===== src/rtl/uart_rx_pkg.sv =====
// Shared types and constants for the UART RX frame controller.
// UART_RX_PARITY_EN adds the PARITY state to rx_state_t.
package uart_rx_pkg;

  typedef enum logic [2:0] {
    IDLE   = 3'd0,
    START  = 3'd1,
    DATA   = 3'd2,
`ifdef UART_RX_PARITY_EN
    PARITY = 3'd3,
`endif
    STOP   = 3'd4
  } rx_state_t;

  localparam logic PAR_EVEN = 1'b0;
  localparam logic PAR_ODD  = 1'b1;

  localparam int unsigned PRESCALE_8  = 32'd8;
  localparam int unsigned PRESCALE_16 = 32'd16;
  localparam int unsigned PRESCALE_32 = 32'd32;

endpackage


===== src/rtl/uart_rx_fsm_edge_bit_counter.sv =====
// Oversample edge counter and bit counter for the UART RX frame controller.
// The edge count wraps at prescale-1 and advances the bit count; clear beats enable.
module edge_bit_counter
  import uart_rx_pkg::*;
#(
  parameter int PRESCALE_W = 6,
  parameter int BIT_W      = 4
) (
  input  logic                  clk,
  input  logic                  rst_n,
  input  logic                  en_i,
  input  logic                  clr_i,
  input  logic [PRESCALE_W-1:0] prescale_i,
  output logic [PRESCALE_W-1:0] edge_cnt_o,
  output logic [BIT_W-1:0]      bit_cnt_o
);

  logic [PRESCALE_W-1:0] edge_q, edge_d;
  logic [BIT_W-1:0]      bit_q, bit_d;
  logic                  wrap_s;

  assign wrap_s = (edge_q == (prescale_i - PRESCALE_W'(1)));

  always_comb begin
    edge_d = edge_q;
    bit_d  = bit_q;
    if (clr_i) begin
      edge_d = '0;
      bit_d  = '0;
    end else if (en_i) begin
      if (wrap_s) begin
        edge_d = '0;
        bit_d  = bit_q + BIT_W'(1);
      end else begin
        edge_d = edge_q + PRESCALE_W'(1);
        bit_d  = bit_q;
      end
    end else begin
      edge_d = edge_q;
      bit_d  = bit_q;
    end
  end

  always_ff @(posedge clk) begin
    if (!rst_n) begin
      edge_q <= '0;
      bit_q  <= '0;
    end else begin
      edge_q <= edge_d;
      bit_q  <= bit_d;
    end
  end

  assign edge_cnt_o = edge_q;
  assign bit_cnt_o  = bit_q;

endmodule


===== src/rtl/uart_rx_fsm.sv =====
// Receive-side UART frame controller: start/data/parity/stop tracking and error flags.
// Define UART_RX_PARITY_EN to compile in the PARITY state and parity checking.
module uart_rx_fsm
  import uart_rx_pkg::*;
#(
  parameter int DATA_W     = 8,
  parameter int PRESCALE_W = 6
) (
  input  logic                  clk,
  input  logic                  rst_n,
  input  logic                  rx_in,
  input  logic [PRESCALE_W-1:0] prescale,
  input  logic                  par_en,
  input  logic                  par_typ,
  input  logic                  sampled_bit,
  output logic                  dat_samp_en,
  output logic [PRESCALE_W-1:0] edge_cnt,
  output logic                  deser_en,
  output logic                  data_valid,
  output logic                  par_err,
  output logic                  stp_err,
  output logic                  busy
);

  // bit_cnt runs 0 (start) .. DATA_W (last data bit) .. DATA_W+2 (stop with parity)
  localparam int               BIT_W         = $clog2(DATA_W + 3);
  localparam logic [BIT_W-1:0] LAST_DATA_BIT = BIT_W'(DATA_W);

  rx_state_t             state_q, state_d;
  logic [PRESCALE_W-1:0] prescale_q, prescale_d;
  logic                  stp_err_q, stp_err_d;
  logic                  data_valid_q, data_valid_d;
  logic [PRESCALE_W-1:0] edge_cnt_s;
  logic [BIT_W-1:0]      bit_cnt_s;
  logic                  chk_s, bit_end_s, cnt_en_s, cnt_clr_s;

`ifdef UART_RX_PARITY_EN
  logic par_en_q, par_en_d, par_typ_q, par_typ_d;
  logic acc_q, acc_d, par_err_q, par_err_d;
`else
  logic unused_par_s;
  assign unused_par_s = par_en ^ par_typ;
`endif

  assign chk_s     = (edge_cnt_s == ((prescale_q >> 1) + PRESCALE_W'(2)));
  assign bit_end_s = (edge_cnt_s == (prescale_q - PRESCALE_W'(1)));
  assign cnt_en_s  = (state_q != IDLE);
  assign cnt_clr_s = (state_d == IDLE);

  edge_bit_counter #(
    .PRESCALE_W (PRESCALE_W),
    .BIT_W      (BIT_W)
  ) u_edge_bit_counter (
    .clk        (clk),
    .rst_n      (rst_n),
    .en_i       (cnt_en_s),
    .clr_i      (cnt_clr_s),
    .prescale_i (prescale_q),
    .edge_cnt_o (edge_cnt_s),
    .bit_cnt_o  (bit_cnt_s)
  );

  always_comb begin
    state_d      = state_q;
    prescale_d   = prescale_q;
    stp_err_d    = stp_err_q;
    data_valid_d = 1'b0;
`ifdef UART_RX_PARITY_EN
    par_en_d     = par_en_q;
    par_typ_d    = par_typ_q;
    acc_d        = acc_q;
    par_err_d    = par_err_q;
`endif
    case (state_q)
      IDLE: begin
        if (!rx_in) begin
          state_d    = START;
          prescale_d = prescale;
          stp_err_d  = 1'b0;
`ifdef UART_RX_PARITY_EN
          par_en_d   = par_en;
          par_typ_d  = par_typ;
          acc_d      = 1'b0;
          par_err_d  = 1'b0;
`endif
        end else begin
          state_d = IDLE;
        end
      end
      START: begin
        if (chk_s && sampled_bit) begin
          state_d = IDLE;
        end else if (bit_end_s) begin
          state_d = DATA;
        end else begin
          state_d = START;
        end
      end
      DATA: begin
`ifdef UART_RX_PARITY_EN
        if (chk_s) begin
          acc_d = acc_q ^ sampled_bit;
        end else begin
          acc_d = acc_q;
        end
`endif
        if (bit_end_s && (bit_cnt_s == LAST_DATA_BIT)) begin
`ifdef UART_RX_PARITY_EN
          state_d = par_en_q ? PARITY : STOP;
`else
          state_d = STOP;
`endif
        end else begin
          state_d = DATA;
        end
      end
`ifdef UART_RX_PARITY_EN
      PARITY: begin
        if (chk_s) begin
          par_err_d = (sampled_bit != (acc_q ^ (par_typ_q == PAR_ODD)));
        end else begin
          par_err_d = par_err_q;
        end
        if (bit_end_s) begin
          state_d = STOP;
        end else begin
          state_d = PARITY;
        end
      end
`endif
      STOP: begin
        // Leave at CHK to catch a back-to-back start; the bit-end exit only
        // matters for illegal prescale values whose CHK is never reached.
        if (chk_s) begin
          state_d      = IDLE;
          stp_err_d    = !sampled_bit;
`ifdef UART_RX_PARITY_EN
          data_valid_d = sampled_bit && !par_err_q;
`else
          data_valid_d = sampled_bit;
`endif
        end else if (bit_end_s) begin
          state_d = IDLE;
        end else begin
          state_d = STOP;
        end
      end
      default: begin
        state_d = IDLE;
      end
    endcase
  end

  always_ff @(posedge clk) begin
    if (!rst_n) begin
      state_q      <= IDLE;
      prescale_q   <= '0;
      stp_err_q    <= 1'b0;
      data_valid_q <= 1'b0;
    end else begin
      state_q      <= state_d;
      prescale_q   <= prescale_d;
      stp_err_q    <= stp_err_d;
      data_valid_q <= data_valid_d;
    end
  end

`ifdef UART_RX_PARITY_EN
  always_ff @(posedge clk) begin
    if (!rst_n) begin
      par_en_q  <= 1'b0;
      par_typ_q <= 1'b0;
      acc_q     <= 1'b0;
      par_err_q <= 1'b0;
    end else begin
      par_en_q  <= par_en_d;
      par_typ_q <= par_typ_d;
      acc_q     <= acc_d;
      par_err_q <= par_err_d;
    end
  end

  assign par_err = par_err_q;
`else
  assign par_err = 1'b0;
`endif

  assign busy        = (state_q != IDLE);
  assign dat_samp_en = (state_q != IDLE);
  assign deser_en    = (state_q == DATA) && chk_s;
  assign edge_cnt    = edge_cnt_s;
  assign data_valid  = data_valid_q;
  assign stp_err     = stp_err_q;

endmodule

===== config.mk =====
export PLATFORM = asap7
export DESIGN_NAME = uart_rx_fsm
export DESIGN_NICKNAME = d
export VERILOG_FILES = /design/src/rtl/uart_rx_pkg.sv /design/src/rtl/uart_rx_fsm_edge_bit_counter.sv /design/src/rtl/uart_rx_fsm.sv
export SDC_FILE = /design/constraint.sdc
export NUM_CORES = 1
export LEC_CHECK = 0
export ABC_CLOCK_PERIOD_IN_PS = 810
export BUFFER_PORTS_ARGS = -buffer_cell BUFx4_ASAP7_75t_R
export CORE_MARGIN = 2.5
export CORE_UTILIZATION = 40
export CORNER = BC
export DETAILED_ROUTE_END_ITERATION = 12
export PLACE_DENSITY = 0.68
export SYNTH_ARGS = -nofsm -noshare
export SYNTH_HDL_FRONTEND = slang
export SYNTH_HIERARCHICAL = 1
export SYNTH_MINIMUM_KEEP_SIZE = 0
export SYNTH_SLANG_ARGS = --single-unit

===== constraint.sdc =====
# times in ps, capacitances in fF
create_clock -name clk -period 810 [get_ports clk]
set_input_delay 40.5 -clock clk [delete_from_list [all_inputs] [get_ports clk]]
set_output_delay 40.5 -clock clk [all_outputs]
set_load 2 [all_outputs]

===== asap7_excerpts/config.mk =====
# From asap7/config.mk (excerpt)
# The design's config.mk overrides what is set with ?=.
export DONT_USE_CELLS          = *x1p*_ASAP7* *xp*_ASAP7*
export DONT_USE_CELLS          += SDF* ICG*
export IO_PLACER_H             ?= M4
export IO_PLACER_V             ?= M5
export MIN_ROUTING_LAYER       ?= M2
export MIN_CLK_ROUTING_LAYER   ?= M4
export MAX_ROUTING_LAYER       ?= M7

===== asap7_excerpts/tech.lef =====
# From asap7/lef/asap7_tech_1x_201209.lef (excerpt)
LAYER M2
  TYPE ROUTING ;
  DIRECTION HORIZONTAL ;
  WIDTH 0.018 ;
  PITCH 0.045 0.036 ;
END M2
LAYER M3
  TYPE ROUTING ;
  DIRECTION VERTICAL ;
  PITCH 0.036 ;
  WIDTH 0.018 ;
END M3
LAYER M4
  TYPE ROUTING ;
  DIRECTION HORIZONTAL ;
  PITCH 0.048 ;
  WIDTH 0.024 ;
END M4
LAYER M5
  TYPE ROUTING ;
  DIRECTION VERTICAL ;
  PITCH 0.048 ;
  WIDTH 0.024 ;
END M5
LAYER M6
  TYPE ROUTING ;
  DIRECTION HORIZONTAL ;
  PITCH 0.064 ;
  WIDTH 0.032 ;
END M6
LAYER M7
  TYPE ROUTING ;
  DIRECTION VERTICAL ;
  PITCH 0.064 ;
  WIDTH 0.032 ;
  TYPE ROUTING ;
  DIRECTION VERTICAL ;
END M7
# From asap7/lef/asap7sc7p5t_28_R_1x_220121a.lef (excerpt)
SITE asap7sc7p5t
  CLASS CORE ;
  SIZE 0.054 BY 0.270 ;
END asap7sc7p5t

===== asap7_excerpts/setRC.tcl =====
# From asap7/setRC.tcl (excerpt)
# Resistance in kohm and capacitance in fF, per um of wire. Final timing uses extracted values instead.
set_layer_rc -layer M2 -resistance 4.62311E-02 -capacitance 1.84542E-01
set_layer_rc -layer M3 -resistance 3.63251E-02 -capacitance 1.53955E-01
set_layer_rc -layer M4 -resistance 2.03083E-02 -capacitance 1.89434E-01
set_layer_rc -layer M5 -resistance 1.93005E-02 -capacitance 1.71593E-01
set_layer_rc -layer M6 -resistance 1.18619E-02 -capacitance 1.76146E-01
set_layer_rc -layer M7 -resistance 1.25311E-02 -capacitance 1.47030E-01
set_wire_rc -signal -resistance 3.23151E-02 -capacitance 1.73323E-01
set_wire_rc -clock -resistance 5.13971E-02 -capacitance 1.44549E-01

===== asap7_excerpts/cells.lib =====
/* An excerpt, not the whole library; the values are those that the flow read. Cells: for some kinds
   of gate, the type with the most instances after synthesis of the first run. It also covers part
   of the worst setup path after synthesis of the first run. Some of that path's arcs have their
   delay table, in full. Where several tables fit an arc's edges, the slowest sets its delay; tables
   that set no delay on this path are left out. All files have the units and conditions of the
   first. Other cells, attributes and tables are omitted. */
/* asap7/lib/NLDM/asap7sc7p5t_AO_RVT_FF_nldm_211120.lib.gz */
library (asap7sc7p5t_AO_RVT_FF_nldm_211120) {
  delay_model : table_lookup;
  capacitive_load_unit (1,ff);
  leakage_power_unit : "1pW";
  time_unit : "1ps";
  voltage_unit : "1V";
  nom_temperature : 0;
  nom_voltage : 0.77;
  operating_conditions (PVT_0P77V_0C) {
    process : 1;
    temperature : 0;
    voltage : 0.77;
  }
  lu_table_template (delay_template_7x7_x1) {
    variable_1 : input_net_transition;
    variable_2 : total_output_net_capacitance;
  }
  cell (AO21x2_ASAP7_75t_R) {
    area : 0.10206;
    pin (Y) {
      direction : output;
      function : "(A1 * A2) + (B)";
      timing () {
        related_pin : "B";
        timing_sense : positive_unate;
        timing_type : combinational;
        when : "(!A1 * A2)";
        cell_fall (delay_template_7x7_x1) {
          index_1 ("5, 10, 20, 40, 80, 160, 320");
          index_2 ("1.44, 2.88, 5.76, 11.52, 23.04, 46.08, 92.16");
          values ( \
            "18.1785, 20.662, 24.7912, 32.0245, 45.6313, 72.3767, 125.708", \
            "19.3055, 21.7976, 25.9234, 33.1678, 46.769, 73.5159, 126.852", \
            "21.5549, 24.0298, 28.1465, 35.3374, 48.9402, 75.6825, 129.015", \
            "25.3365, 27.9075, 32.0717, 39.3803, 53.0092, 79.7705, 133.095", \
            "30.9682, 33.6506, 37.9979, 45.4387, 59.1884, 86.004, 139.345", \
            "39.6962, 42.5885, 47.068, 54.7201, 68.611, 95.5175, 148.943", \
            "52.7352, 55.9266, 61.0743, 69.0658, 83.0827, 109.917, 163.409" \
          );
        }
      }
    }
    pin (A1) {
      direction : input;
      capacitance : 0.619635;
    }
    pin (A2) {
      direction : input;
      capacitance : 0.635558;
    }
    pin (B) {
      direction : input;
      capacitance : 0.635811;
    }
  }
}
/* asap7/lib/NLDM/asap7sc7p5t_INVBUF_RVT_FF_nldm_220122.lib.gz */
library (asap7sc7p5t_INVBUF_RVT_FF_nldm_211120) {
  lu_table_template (delay_template_7x7_x1) {
    variable_1 : input_net_transition;
    variable_2 : total_output_net_capacitance;
  }
  cell (INVx1_ASAP7_75t_R) {
    area : 0.04374;
    leakage_power () {
      value : 32.6162;
    }
    pin (Y) {
      direction : output;
      function : "!A";
      timing () {
        related_pin : "A";
        timing_sense : negative_unate;
        timing_type : combinational;
        cell_fall (delay_template_7x7_x1) {
          index_1 ("5, 10, 20, 40, 80, 160, 320");
          index_2 ("0.72, 1.44, 2.88, 5.76, 11.52, 23.04, 46.08");
          values ( \
            "4.69356, 6.37879, 9.72935, 16.3992, 29.7051, 56.2699, 109.458", \
            "5.91043, 7.93671, 11.3697, 17.9746, 31.2557, 57.8164, 110.967", \
            "7.4414, 10.1602, 14.3589, 21.2492, 34.4354, 61.0358, 114.182", \
            "9.35102, 13.0167, 18.6943, 27.2499, 40.9069, 67.4718, 120.526", \
            "11.6061, 16.525, 24.021, 35.6269, 53.035, 80.1167, 133.667", \
            "14.0438, 20.6049, 30.6629, 45.8437, 69.4384, 104.651, 159.314", \
            "15.9662, 24.7547, 38.2493, 58.9832, 90.5531, 137.12, 207.424" \
          );
        }
      }
    }
    pin (A) {
      direction : input;
      capacitance : 0.683716;
    }
  }
}
/* asap7/lib/NLDM/asap7sc7p5t_SIMPLE_RVT_FF_nldm_211120.lib.gz */
library (asap7sc7p5t_SIMPLE_RVT_FF_nldm_250407) {
  cell (OR3x1_ASAP7_75t_R) {
    area : 0.08748;
    cell_leakage_power : 72.8067;
    leakage_power () {
      value : 72.8067;
    }
    pin (Y) {
      direction : output;
      function : "(A) + (B) + (C)";
    }
    pin (A) {
      direction : input;
      capacitance : 0.653695;
    }
    pin (B) {
      direction : input;
      capacitance : 0.613187;
    }
    pin (C) {
      direction : input;
      capacitance : 0.646268;
    }
  }
}
/* asap7/lib/NLDM/asap7sc7p5t_SEQ_RVT_FF_nldm_220123.lib */
library (asap7sc7p5t_SEQ_RVT_FF_nldm_220123) {
  cell (DFFHQNx1_ASAP7_75t_R) {
    area : 0.2916;
    leakage_power () {
      value : 150.698;
    }
    pin (QN) {
      direction : output;
      function : "IQN";
    }
    pin (CLK) {
      direction : input;
      capacitance : 0.52201;
    }
    pin (D) {
      direction : input;
      capacitance : 0.62135;
    }
    ff (IQN,IQNN) {
      clocked_on : "CLK";
      next_state : "!D";
    }
  }
}

* Use of the excerpt's cells after synthesis of the first run
Instances and area:
- INVx1 | number 30, area 1.312 um^2
- DFFHQNx1 | number 21, area 6.124 um^2
- OR3x1 | number 16, area 1.400 um^2
- AO21x2 | number 1, area 0.102 um^2
- types not in the excerpt (34) | number 126, area 14.595 um^2
- all cells | number 194, area 23.532 um^2

* Worst setup path after synthesis of the first run, arc by arc
No wires, ideal clock.
Launch: kind register -> register, launch clock arrival 0.0 ps
Arc by arc:
- DFFHQNx1 | pins CLK -> QN, transitions rise -> rise, slew at the input 0.0 ps, fanout 5, load 4.42 fF, cell delay 45.8 ps
- INVx1 | pins A -> Y, transitions rise -> fall, slew at the input 34.5 ps, fanout 6, load 7.72 fF, cell delay 30.2 ps
- XOR2x1 | pins B -> Y, transitions fall -> fall, slew at the input 43.0 ps, fanout 2, load 1.93 fF, cell delay 27.8 ps
- OR3x2 | pins C -> Y, transitions fall -> fall, slew at the input 22.1 ps, fanout 1, load 1.00 fF, cell delay 26.4 ps
- AOI211x1 | pins A2 -> Y, transitions fall -> rise, slew at the input 9.4 ps, fanout 8, load 6.67 fF, cell delay 33.1 ps
- AO31x2 | pins A2 -> Y, transitions rise -> rise, slew at the input 63.2 ps, fanout 2, load 1.69 fF, cell delay 24.2 ps
- OA211x2 | pins B -> Y, transitions rise -> rise, slew at the input 10.5 ps, fanout 1, load 0.68 fF, cell delay 19.6 ps
- INVx1 | pins A -> Y, transitions rise -> fall, slew at the input 8.0 ps, fanout 3, load 2.20 fF, cell delay 9.1 ps
- AND2x2 | pins A -> Y, transitions fall -> fall, slew at the input 12.7 ps, fanout 3, load 1.43 fF, cell delay 17.4 ps
- OA211x2 | pins C -> Y, transitions fall -> fall, slew at the input 7.3 ps, fanout 1, load 0.64 fF, cell delay 26.2 ps
- AO21x2 | pins B -> Y, transitions fall -> fall, slew at the input 9.2 ps, fanout 1, load 0.62 fF, cell delay 17.7 ps
End of the path: data arrival time 277.6 ps, data required time 802.9 ps, path slack 525.3 ps

==> results of run 1 <==
-- where the power goes --
part	leakage, nW	switching [mW]	internal (mW)
registers	3.43	0.00319	0.0409
logic	14.0	0.0162	0.0177
clock network	0.359	0.0129	0.0134
total	17.8	0.0323	0.0720
-- cells by family (layout without fill, tap and decap cells) --
group                    Yosys count  in the layout  share of synthesized area
AO/OA/AOI/OAI                     31             31                     0.1580
AND/OR/NAND/NOR                   84             84                     0.3612
other                              1              1                   0.001859
adder cells (fa/ha/maj)            1              1                   0.005576
flip-flops                        21             21                     0.2602
buffers and inverters             39             54                    0.09542
XOR/XNOR                          17             17                     0.1177
-- cell usage after synthesis, drive strengths merged, types with 2 or more instances --
cell	number	share of area
INV	30	0.056
DFFHQN	21	0.26
OR3	17	0.064
XNOR2	14	0.096
AND3	13	0.048
AND2	11	0.041
AND4	10	0.045
BUF	9	0.040
OA211	9	0.045
NAND2	6	0.022
OAI21	6	0.030
OR4	6	0.027
AO21	5	0.019
NAND3	5	0.034
NOR2	5	0.019
NOR3	5	0.034
OA21	4	0.017
OR2	3	0.012
XOR2	3	0.022
AO32	2	0.0099
AOI211	2	0.015
OR5	2	0.0099
-- layer usage --
metal,wire [um],share of wire,vias to the layer above
M6,0,0,0
M1,-,-,700
M2,177,0.41,884
M4,53,0.12,9
M3,194,0.45,57
M5,4,0.0093,0
M7,0,0,-
-- worst min-delay path by stage --
stage                                               start                              end  slack [ps]  cells past startpoint
final                                         sampled_bit                       data_valid          21                      2
after global routing                          sampled_bit                       data_valid          20                      2
after CTS                                     sampled_bit                       data_valid          21                      2
after detailed placement  u_edge_bit_counter/bit_cnt_o[3]  u_edge_bit_counter/bit_cnt_o[3]          51                      2
after global placement    u_edge_bit_counter/bit_cnt_o[3]  u_edge_bit_counter/bit_cnt_o[3]          52                      2
after floorplan                               sampled_bit                       data_valid          41                      1
-- area by class of cell --
class / instances / area, sq um
multi-input cells: 133 / 15.12
flip-flops and latches: 21 / 6.124
fillers: 275 / 28.84
repair buffers: 20 / 2.041
clock buffers: 4 / 0.4520
tie cells: 1 / 0.04374
well taps: 54 / 1.575
inverters: 30 / 1.312
-- flip-flops by register name (all words and copies together) (netlist names) --
signal,count
u_edge_bit_counter/bit_cnt_o,4
u_edge_bit_counter/edge_cnt_o,6
data_valid,1
stp_err,1
state_q,3
prescale_q,6
-- metrics by stage --
| stage | hold slack [ps] | setup slack (ps) | instance area [sq um] | util | std cells |
|---|---|---|---|---|---|
| 2_1_floorplan | 40.74 | 525.3 | 23.53 | - | 194 |
| 3_3_place_gp | 51.96 | 510.5 | 26.21 | 0.4723 | 259 |
| 3_5_place_dp | 50.76 | 509.5 | 26.21 | 0.4723 | 259 |
| 4_1_cts | 20.93 | 508.5 | 26.67 | 0.4804 | 263 |
| 5_1_grt | 20.21 | 497.0 | 26.67 | 0.4804 | 263 |
| 6_report | 21.19 | 510.5 | 26.67 | 0.4804 | 263 |
-- worst register-to-register path, stage by stage, from the launching register on --
cell and delay (ps):
DFFHQNx1 54, INVx1 30, XOR2x1 29, NAND3x1 17
AOI211x1 42, AO21x1 31, OA211x2 22, INVx1 11
NAND2x1 13, NOR2x1 20, AND3x1 23
==> impl_results.md, run 1 <==
* Most common cell after layout, fill and taps aside: INVx1
* GRT overflow at 0
* GRT Util Overall at 0.03234
* Worst R2R Setup Slack at 512 ps
* Rows at 27
* Outcome: completed
* Syn_area_per_cell at 0.1213 sq um
* Die area at 160.5 sq um
* Least-Margin Pin Slew at 92.24 ps
* Clock Tree Root: BUFx2
* Min Clock Period, post-route at 299.5 ps
* Crit. path cell count at 6
* Final WL at 430 um
* RSZ-0062 raised after global routing: false
* PwrDens at 3912 nW/um^2
* Fmax at 3339 MHz
* Initial Utilization at 0.4240
* Clock sink total at 21
* Pleak at 17.81 nW
* Setup CP Type: flop to primary output
* Max-slew violation count at 0
* Worst-path clk slew at 29 ps
* Warnings, synthesis at 33
* M4 Use GR at 0.02443
* Cells along the critical path: INVx1 > XOR2x1 > OR3x2 > AOI211x1 > AND3x1 > BUFx4
* Final total power at 0.1043 mW
* CP endpoint: deser_en
* Core Footprint at 55.51 sq um
* Via count at 1650
* Share of cells above drive strength 1 at 0.3541
* Iteration count of the initial detailed-routing pass at 4
* Routed len/inst at 1.635 um
* Layer with the highest usage: M2
* CP Launch Type: flop
* CTS Buf Count at 3
* HPWL Detailed at 348.2 um
* Period utilisation layout at 0.3698
* R2r worst-path depth at 10
* Hold crit path type: input port to flop
* Delay-heaviest family, CP: flip-flops
* Antenna diodes at 0
* Routability Congestion at 0.5173
* Post-cts resize count at 0
* Port Buffers at 20
* Peak per-stage delay on the critical path at 54 ps
* Buffers & Inverters on Critical Path at 2
* Fin nets at 222
* Crit path required time at 770 ps
* H-tree depth at 1
* Synth Instances at 194
* Endpoints failing setup at 0
* Critical Path Source: u_edge_bit_counter/edge_cnt_o[2]
* GR Layer Usage M3 at 0.05907
* Seq/Total Area, Yosys at 0.2602
* Crit end category: primary output
* Worst EP arrival at 259 ps
* IO Count at 24
* Max cap viols at 0
* VDD IR max at 1.294 mV
* Post-route setup TNS at 0 ps
* Worst-path maximum fanout at 8
* M2 usage at 0.07097
* Slowest cell on crit path: DFFHQNx1
* Vias per cell at 6.274
* Post-CTS Hold Fix Bufs at 0
* R2R Path End: u_edge_bit_counter/edge_cnt_o[4]
* FF-to-FF Start: u_edge_bit_counter/edge_cnt_o[2]
* Vias in the first global route at 1457
* First-pass GRT wire length at 701 um
* Synthesized flop and latch total at 21
* Final hold vios at 0
* Die W at 12.67 um
* Max Root-Sink Buffers at 2
* Largest net degree at the start of global routing at 16
* DRC at 0
* Top_reg_cell synth: DFFHQNx1
* Worst-Skew Late Latency at 36 ps
* Yosys cell types at 38
* Final Skew at 3.165 ps
* Initial DRC Count at 57
* Syn Nets at 206
* Post-synth ARST share at 0
* Synth Cell Area at 23.53 sq um
* Slew headroom at 0.7118
* Most frequent cells in the layout: 30 x INVx1, 21 x DFFHQNx1, 20 x BUFx4
* Post-CTS setup repair buffer count at 0
* Final ANT Viol Nets at 0
* Die Height at 12.67 um
* Synth-to-Final Area Change at 13.32%
* Clock tree from TritonCTS: built
Power figures use the tool's default switching activity.
==> run 2: changes to the inputs <==
- ABC_CLOCK_PERIOD_IN_PS: 810 -> 260
- PLACE_DENSITY: 0.68 -> 0.7
- clock period: 810 -> 260 ps (I/O delays scaled with it)
==> impl_results.md, run 2 (same netlist as run 1, synthesis figures left out) <==
* Clock Tree Root: BUFx2
* Endpoints failing setup at 0 (unchanged)
* Final Skew at 3.945 ps (+0.7806 ps)
* Via count at 1776 (+7.6%)
* Fin nets at 242 (+9.0%)
* Hold crit path type: input port to flop
* Slew headroom at 0.8629 (+0.1512)
* Fmax at 3972 MHz
* Max-slew violation count at 0 (unchanged)
* Final total power at 0.3683 mW (+250%)
* Pleak at 20.51 nW (+15%)
* Min Clock Period, post-route at 251.8 ps
* Slowest cell on crit path: DFFHQNx1
* Routed len/inst at 1.636 um (about the same)
* Peak per-stage delay on the critical path at 42 ps (-12 ps)
* Pre-CTS WS at 6.179 ps (-503.3 ps)
* Final setup margin at 8.227 ps (-502.3 ps)
* Initial Utilization at 0.4240 (unchanged)
* Vias per cell at 6.276 (about the same)
* Period utilisation layout at 0.9684
* Placed instance count at 277 (+6.9%)
* Most common cell after layout, fill and taps aside: INVx1
* Crit end category: flop
* Crit path required time at 290 ps (-480 ps)
* Core Footprint at 55.51 sq um (unchanged)
* Routed wl M4 at 60 um (+13%)
* RSZ-0062 raised after global routing: false
* Rows at 27 (unchanged)
* Setup CP Type: flop to flop
* HPWL Detailed at 381.5 um (+9.6%)
* Final hold vios at 0 (unchanged)
* Cells along the critical path: BUFx6f > OR3x1 > AND4x1 > OR4x1 > AO31x2 > OA211x2 > INVx2 > NAND2x1 > NOR2x1 > AND3x1
* Routability Congestion at 0.5196 (+0.44%)
* Worst EP arrival at 282 ps (+23 ps)
* PwrDens at 12780 nW/um^2 (+230%)
* Least-Margin Pin Slew at 43.87 ps (-48.37 ps)
* Worst-path maximum fanout at 8 (unchanged)
* Port Buffers at 20 (unchanged)
* GRT overflow at 0 (unchanged)
* Synth-to-Final Area Change at 22.49%
* Outcome: completed
* Largest net degree at the start of global routing at 16 (unchanged)
* H-tree depth at 1 (unchanged)
* Final WL at 463 um (+7.7%)
* Routed M2 length at 169 um (-4.5%)
* First-pass GRT wire length at 748 um (+6.7%)
* Die area at 160.5 sq um (unchanged)
* Initial DRC Count at 48 (-16%)
* M3 wire length at 222 um (+14%)
* Die Height at 12.67 um (unchanged)
* Worst-path clk slew at 30 ps (about the same)
* Antenna diodes at 0 (unchanged)
* Die W at 12.67 um (unchanged)
* GRT Util Overall at 0.03466 (+0.002316)
* CTS Buf Count at 3 (unchanged)
* # fillers at 292 (+6.2%)
* Hold_ws at 3.830 ps (-17.36 ps)
* Post-route setup TNS at 0 ps (unchanged)
* Clock tree from TritonCTS: built
* Clock sink total at 21 (unchanged)
* Share of cells above drive strength 1 at 0.4367 (+0.08261)
* CP Launch Type: flop
* Max Root-Sink Buffers at 2 (unchanged)
* Vias in the first global route at 1639 (+12%)
* VDD IR max at 3.717 mV (+190%)
* Max cap viols at 0 (unchanged)
* Final Non-Filler Cells at 283 (+7.6%)
* IO Count at 24 (unchanged)
* DRC at 0 (unchanged)
* Most frequent cells in the layout: 27 x INVx1, 20 x BUFx4, 18 x DFFHQNx1, 18 x BUFx3, 16 x OR3x1
* Iteration count of the initial detailed-routing pass at 3 (-1)
* Worst-Skew Late Latency at 38 ps (+2 ps)
* Final ANT Viol Nets at 0 (unchanged)
## run 2: cell types whose count changed in the layout (fill, tap and decap cells not counted), sizes merged
cell  previous run  this run
BUF             24        44
## run 2: worst paths after layout
| kind | startpoint | endpoint | slack, ps | cells past startpoint |
|---|---|---|---|---|
| setup / recovery | prescale_q[3] | u_edge_bit_counter/edge_cnt_o[2] | 8 | 10 |
| hold reg to reg | u_edge_bit_counter/bit_cnt_o[3] | u_edge_bit_counter/bit_cnt_o[3] | 53 | 2 |
| hold / removal | sampled_bit | data_valid | 4 | 3 |
| setup reg to reg | prescale_q[3] | u_edge_bit_counter/edge_cnt_o[2] | 8 | 10 |
## run 2: report_power, final
group          leakage, nW  internal [mW]  switching (mW)
Combinational         16.4         0.0646          0.0578
Sequential            3.56          0.128         0.00582
Clock                0.587         0.0670          0.0452
## run 2: per-stage QoR
stage	instance area [sq um]	utilization
after floorplan	23.66	-
after global placement	27.98	0.5041
after detailed placement	27.98	0.5041
after CTS	28.71	0.5172
after global routing	28.82	0.5193
final	28.82	0.5193
## run 2: critical path, delay by kind of cell, from the launching register on
family                 cells  cell delay [ps]
AND/OR/NAND/NOR            6              125
AO/OA/AOI/OAI              2               48
flip-flops                 1               42
buffers and inverters      2               27
## run 2: cell type report
cell class,instances,area (sq um),share of cell area
clock buffers,4,0.6561,0.02276
inverters,30,1.371,0.04755
multi-input cells,133,15.18,0.5266
flip-flops and latches,21,6.167,0.2140
well taps,54,1.575,0.05463
tie cells,1,0.04374,0.001517
repair buffers,40,3.835,0.1330
## run 2: per-layer routing
metal,vias up,GRT usage,part of all wire
M7,-,0,0
M6,0,0,0
M5,0,0.008470,0.022
M4,11,0.02027,0.13
M3,94,0.06907,0.48
M2,932,0.07028,0.37
M1,739,-,-
## run 2: timing repair
action	in CTS	in global routing
hold buffers	1	0
endpoints found under the setup margin	0	6
endpoints found under the hold margin	1	0
setup buffers	0	1
resized for setup	0	2
==> run 3: changes to the inputs <==
- ABC_AREA: not set -> 1
- PLACE_DENSITY: 0.7 -> 0.69
==> impl_results.md, run 3 <==
* Post-synthesis xor/xnor area fraction at 0.1538 (+0.03609)
* Die area at 190.5 sq um (+19%)
* CTS Buf Count at 3 (unchanged)
* Worst EP arrival at 289 ps (+8 ps)
* Post-synth ARST share at 0 (unchanged)
* Warnings, synthesis at 33 (unchanged)
* Cells along the critical path: XOR2x2 > XOR2x1 > NOR2x1 > NAND2x2 > NOR2x2 > AOI21x1 > NAND2x2 > NAND2x2 > NOR3x1 > NOR2x1 > INVx2 > AO21x1 > BUFx3 > NOR2x2
* Syn_area_per_cell at 0.1225 sq um (+1.0%)
* Final ANT Viol Nets at 0 (unchanged)
* Failing checks: setup timing
* H-tree depth at 1 (unchanged)
* Initial Utilization at 0.4233 (-0.0006193)
* Cell taking the most area after synthesis: DFFHQNx1
* Hold Path Depth at 3 (unchanged)
* Seq/Total Area, Yosys at 0.1976 (-0.06267)
* Area share of the largest cell type after synthesis at 0.1976 (-0.06267)
* Clock Tree Root: BUFx2
* Main combinational cell family by area after synthesis: simple AND/OR/NAND/NOR gates
* Vias per cell at 5.293 (-16%)
* Final WL at 528 um (+14%)
* VDD IR max at 2.703 mV (-27%)
* Adder-Cell Fraction of Synth Area at 0 (-0.005576)
* NetSw at 0.1531 mW (+41%)
* Combinational power share at 0.485 (+0.153)
* Slowest cell on crit path: DFFHQNx2
* Max cap viols at 0 (unchanged)
* Via count at 2006 (+13%)
* CP Launch Type: flop
* Min-Delay Endpoint: prescale_q[4]
* Delay-heaviest family, CP: simple AND/OR/NAND/NOR gates
* Slew headroom at 0.8146 (-0.04835)
* Post-route setup TNS at -0.8299 ps (-0.8299 ps)
* R2R Path End: u_edge_bit_counter/edge_cnt_o[5]
* Hold_ws at 5.310 ps (+1.480 ps)
* First-pass GRT wire length at 904 um (+21%)
* Most numerous cell in the Yosys netlist: INVx1
* Hold crit path type: input port to flop
* Synth Cell Area at 31.00 sq um (+32%)
* Iteration count of the initial detailed-routing pass at 2 (-1)
* Endpoints failing setup at 2 (+2)
* Fmax at 3838 MHz (-3.4%)
* R2r worst-path depth at 14 (+4)
* Max Root-Sink Buffers at 2 (unchanged)
* Port Buffers at 20 (unchanged)
* Share of cells above drive strength 1 at 0.4890 (+0.05228)
* Worst-path maximum fanout at 5 (-3)
* Internal at 0.2677 mW (+3.2%)
* Min Clock Period, post-route at 260.5 ps (+8.753 ps)
* GRT overflow at 0 (unchanged)
* Vias in the first global route at 2021 (+23%)
* Routability Congestion at 0.5428 (+4.5%)
* FF-to-FF Start: prescale_q[3]
* Worst-Skew Late Latency at 37 ps (about the same)
* Placed instance count at 361 (+30%)
* HPWL Detailed at 463 um (+21%)
* Crit. path cell count at 14 (+4)
* Final Skew at 2.878 ps (-1.068 ps)
* HP Start: prescale[4]
* Final setup margin at -0.5263 ps (-8.753 ps)
* Footprint of the multi-input gates at 21.39 sq um (+41%)
* Buffers & Inverters on Critical Path at 2 (unchanged)
* Outcome: finished, violations left
* Peak per-stage delay on the critical path at 57 ps (+15 ps)
* Crit end category: flop
* Worst-path clk slew at 29 ps (about the same)
* Synth Instances at 253 (+30%)
* GRT Util Overall at 0.03525 (+0.0005907)
* Core Footprint at 73.22 sq um (+32%)
* Compound-Gate Fraction of Synth Area at 0.1783 (+0.02028)
* Synth cell count leaders: 40 x INVx1, 22 x NOR2x1, 21 x DFFHQNx1
* Clock sink total at 21 (unchanged)
* Fin nets at 330 (+36%)
* Least-Margin Pin Slew at 59.34 ps (+15.47 ps)
* RSZ-0062 raised after global routing: true
* Routed len/inst at 1.393 um (-15%)
* Die W at 13.80 um (+8.9%)
* Antenna diodes at 0 (unchanged)
* Synth-to-Final Area Change at 24.98%
* Final Non-Filler Cells at 379 (+34%)
* DRC at 0 (unchanged)
* Worst R2R Setup Slack at -0.5 ps (-9 ps)
* PwrDens at 10860 nW/um^2 (-15%)
* Register area at 6.138 sq um (-0.47%)
* Crit path required time at 289 ps (about the same)
* Max-slew violation count at 0 (unchanged)
* Period utilisation layout at 1.002 (+0.03367)
* Pleak at 27.86 nW (+36%)
* Pre-CTS WS at -6.862 ps (-13.04 ps)
* Most common cell after layout, fill and taps aside: INVx1
* Dpl cell area at 37.14 sq um (+33%)
* Synth area leaders: DFFHQNx1 20%, XOR2x2 7.8%, OAI21x1 6.4%, NOR2x1 6.2%, NOR2x2 6.1%
* Rows at 31 (+15%)
* Final hold vios at 0 (unchanged)
* Setup CP Type: flop to flop
* Die Height at 13.80 um (+8.9%)
* Synthesized flop and latch total at 21 (unchanged)
* Sequential share of power at 0.315 (-0.048)
* Initial DRC Count at 13 (-73%)
* Largest net degree at the start of global routing at 13 (-3)
* Simple-gate share of the synthesized area at 0.3561 (-0.005147)
* Clk pwr share at 0.200 (-0.105)
* Cell area after layout at 38.74 sq um (+34%)
* Yosys cell types at 31 (-18%)
* # fillers at 399 (+37%)
* Syn Nets at 265 (+29%)
* IO Count at 24 (unchanged)
* Switching share of power at 0.3637 (+0.06820)
* Clock tree from TritonCTS: built
* Top_reg_cell synth: DFFHQNx1
* Most frequent cells in the layout: 37 x INVx1, 36 x BUFx3, 22 x NOR2x1
* Most Frequent Cell on Critical Path: NAND2x2
run 3: final cells by class:
| class | count | area share |
|---|---|---|
| tie | 1 | 0.001129 |
| timing repair buffer | 71 | 0.1735 |
| multi-input combinational | 174 | 0.5521 |
| inverter | 46 | 0.05645 |
| clock buffer | 4 | 0.01167 |
| tap | 62 | 0.04667 |
| sequential | 21 | 0.1584 |
run 3: timing repair:
| item | CTS | global route |
|---|---|---|
| setup buffers | 1 | 4 |
| hold buffers | 9 | 0 |
| endpoints found under the setup margin | 7 | 7 |
| hold endpoints to repair | 11 | 0 |
| gates resized for setup | 0 | 1 |
| pin swaps | 6 | 5 |
run 3: power by group through the flow:
stage / registers (mW) / clock network [mW] / logic, mW
after floorplan: 0.137 / 0 / 0.166
after global placement: 0.137 / 0 / 0.197
after detailed placement: 0.137 / 0 / 0.199
after CTS: 0.132 / 0.0853 / 0.202
after global routing: 0.133 / 0.0897 / 0.212
final: 0.132 / 0.0844 / 0.204
run 3: metrics by stage:
stage / total power [mW] / util
floorplan: 0.3027 / -
global placement: 0.3344 / 0.5072
detailed placement: 0.3358 / 0.5072
CTS: 0.4199 / 0.5235
global route: 0.4348 / 0.5291
finish: 0.4208 / 0.5291
run 3: kinds of logic after synthesis:
family,after synthesis
and+or+nand+nor,95
buffers and inverters,57
AOI/OAI and AO/OA,50
xor gates and xnor gates,29
DFF,21
other,1
run 3: worst reg2reg max path, stage by stage (launching register included):
cell      delay, ps
DFFHQNx2         57
XOR2x2           35
XOR2x1           17
NOR2x1           14
NAND2x2          14
NOR2x2            9
AOI21x1          13
NAND2x2           9
NAND2x2          10
NOR3x1           10
NOR2x1           13
INVx2             7
AO21x1           20
BUFx3            18
NOR2x2            7
run 3: worst max path at each step:
stage                                     startpoint                          endpoint  slack [ps]
global placement                       prescale_q[2]  u_edge_bit_counter/edge_cnt_o[0]          -5
CTS                                    prescale_q[2]  u_edge_bit_counter/edge_cnt_o[5]          -4
finish                                 prescale_q[3]  u_edge_bit_counter/edge_cnt_o[5]        -0.5
detailed placement                     prescale_q[2]  u_edge_bit_counter/edge_cnt_o[1]          -7
global route                           prescale_q[2]  u_edge_bit_counter/edge_cnt_o[5]         -11
floorplan           u_edge_bit_counter/edge_cnt_o[1]  u_edge_bit_counter/edge_cnt_o[0]         -11
run 3: per-layer routing:
metal / track usage / vias up / routed length [um] / share of wire
M3: 0.06941 / 42 / 248 / 0.47
M4: 0.01573 / 14 / 38 / 0.072
M7: 0 / - / 0 / 0
M1: - / 884 / - / -
M6: 0 / 0 / 0 / 0
M2: 0.07474 / 1066 / 219 / 0.41
M5: 0.01144 / 0 / 21 / 0.040
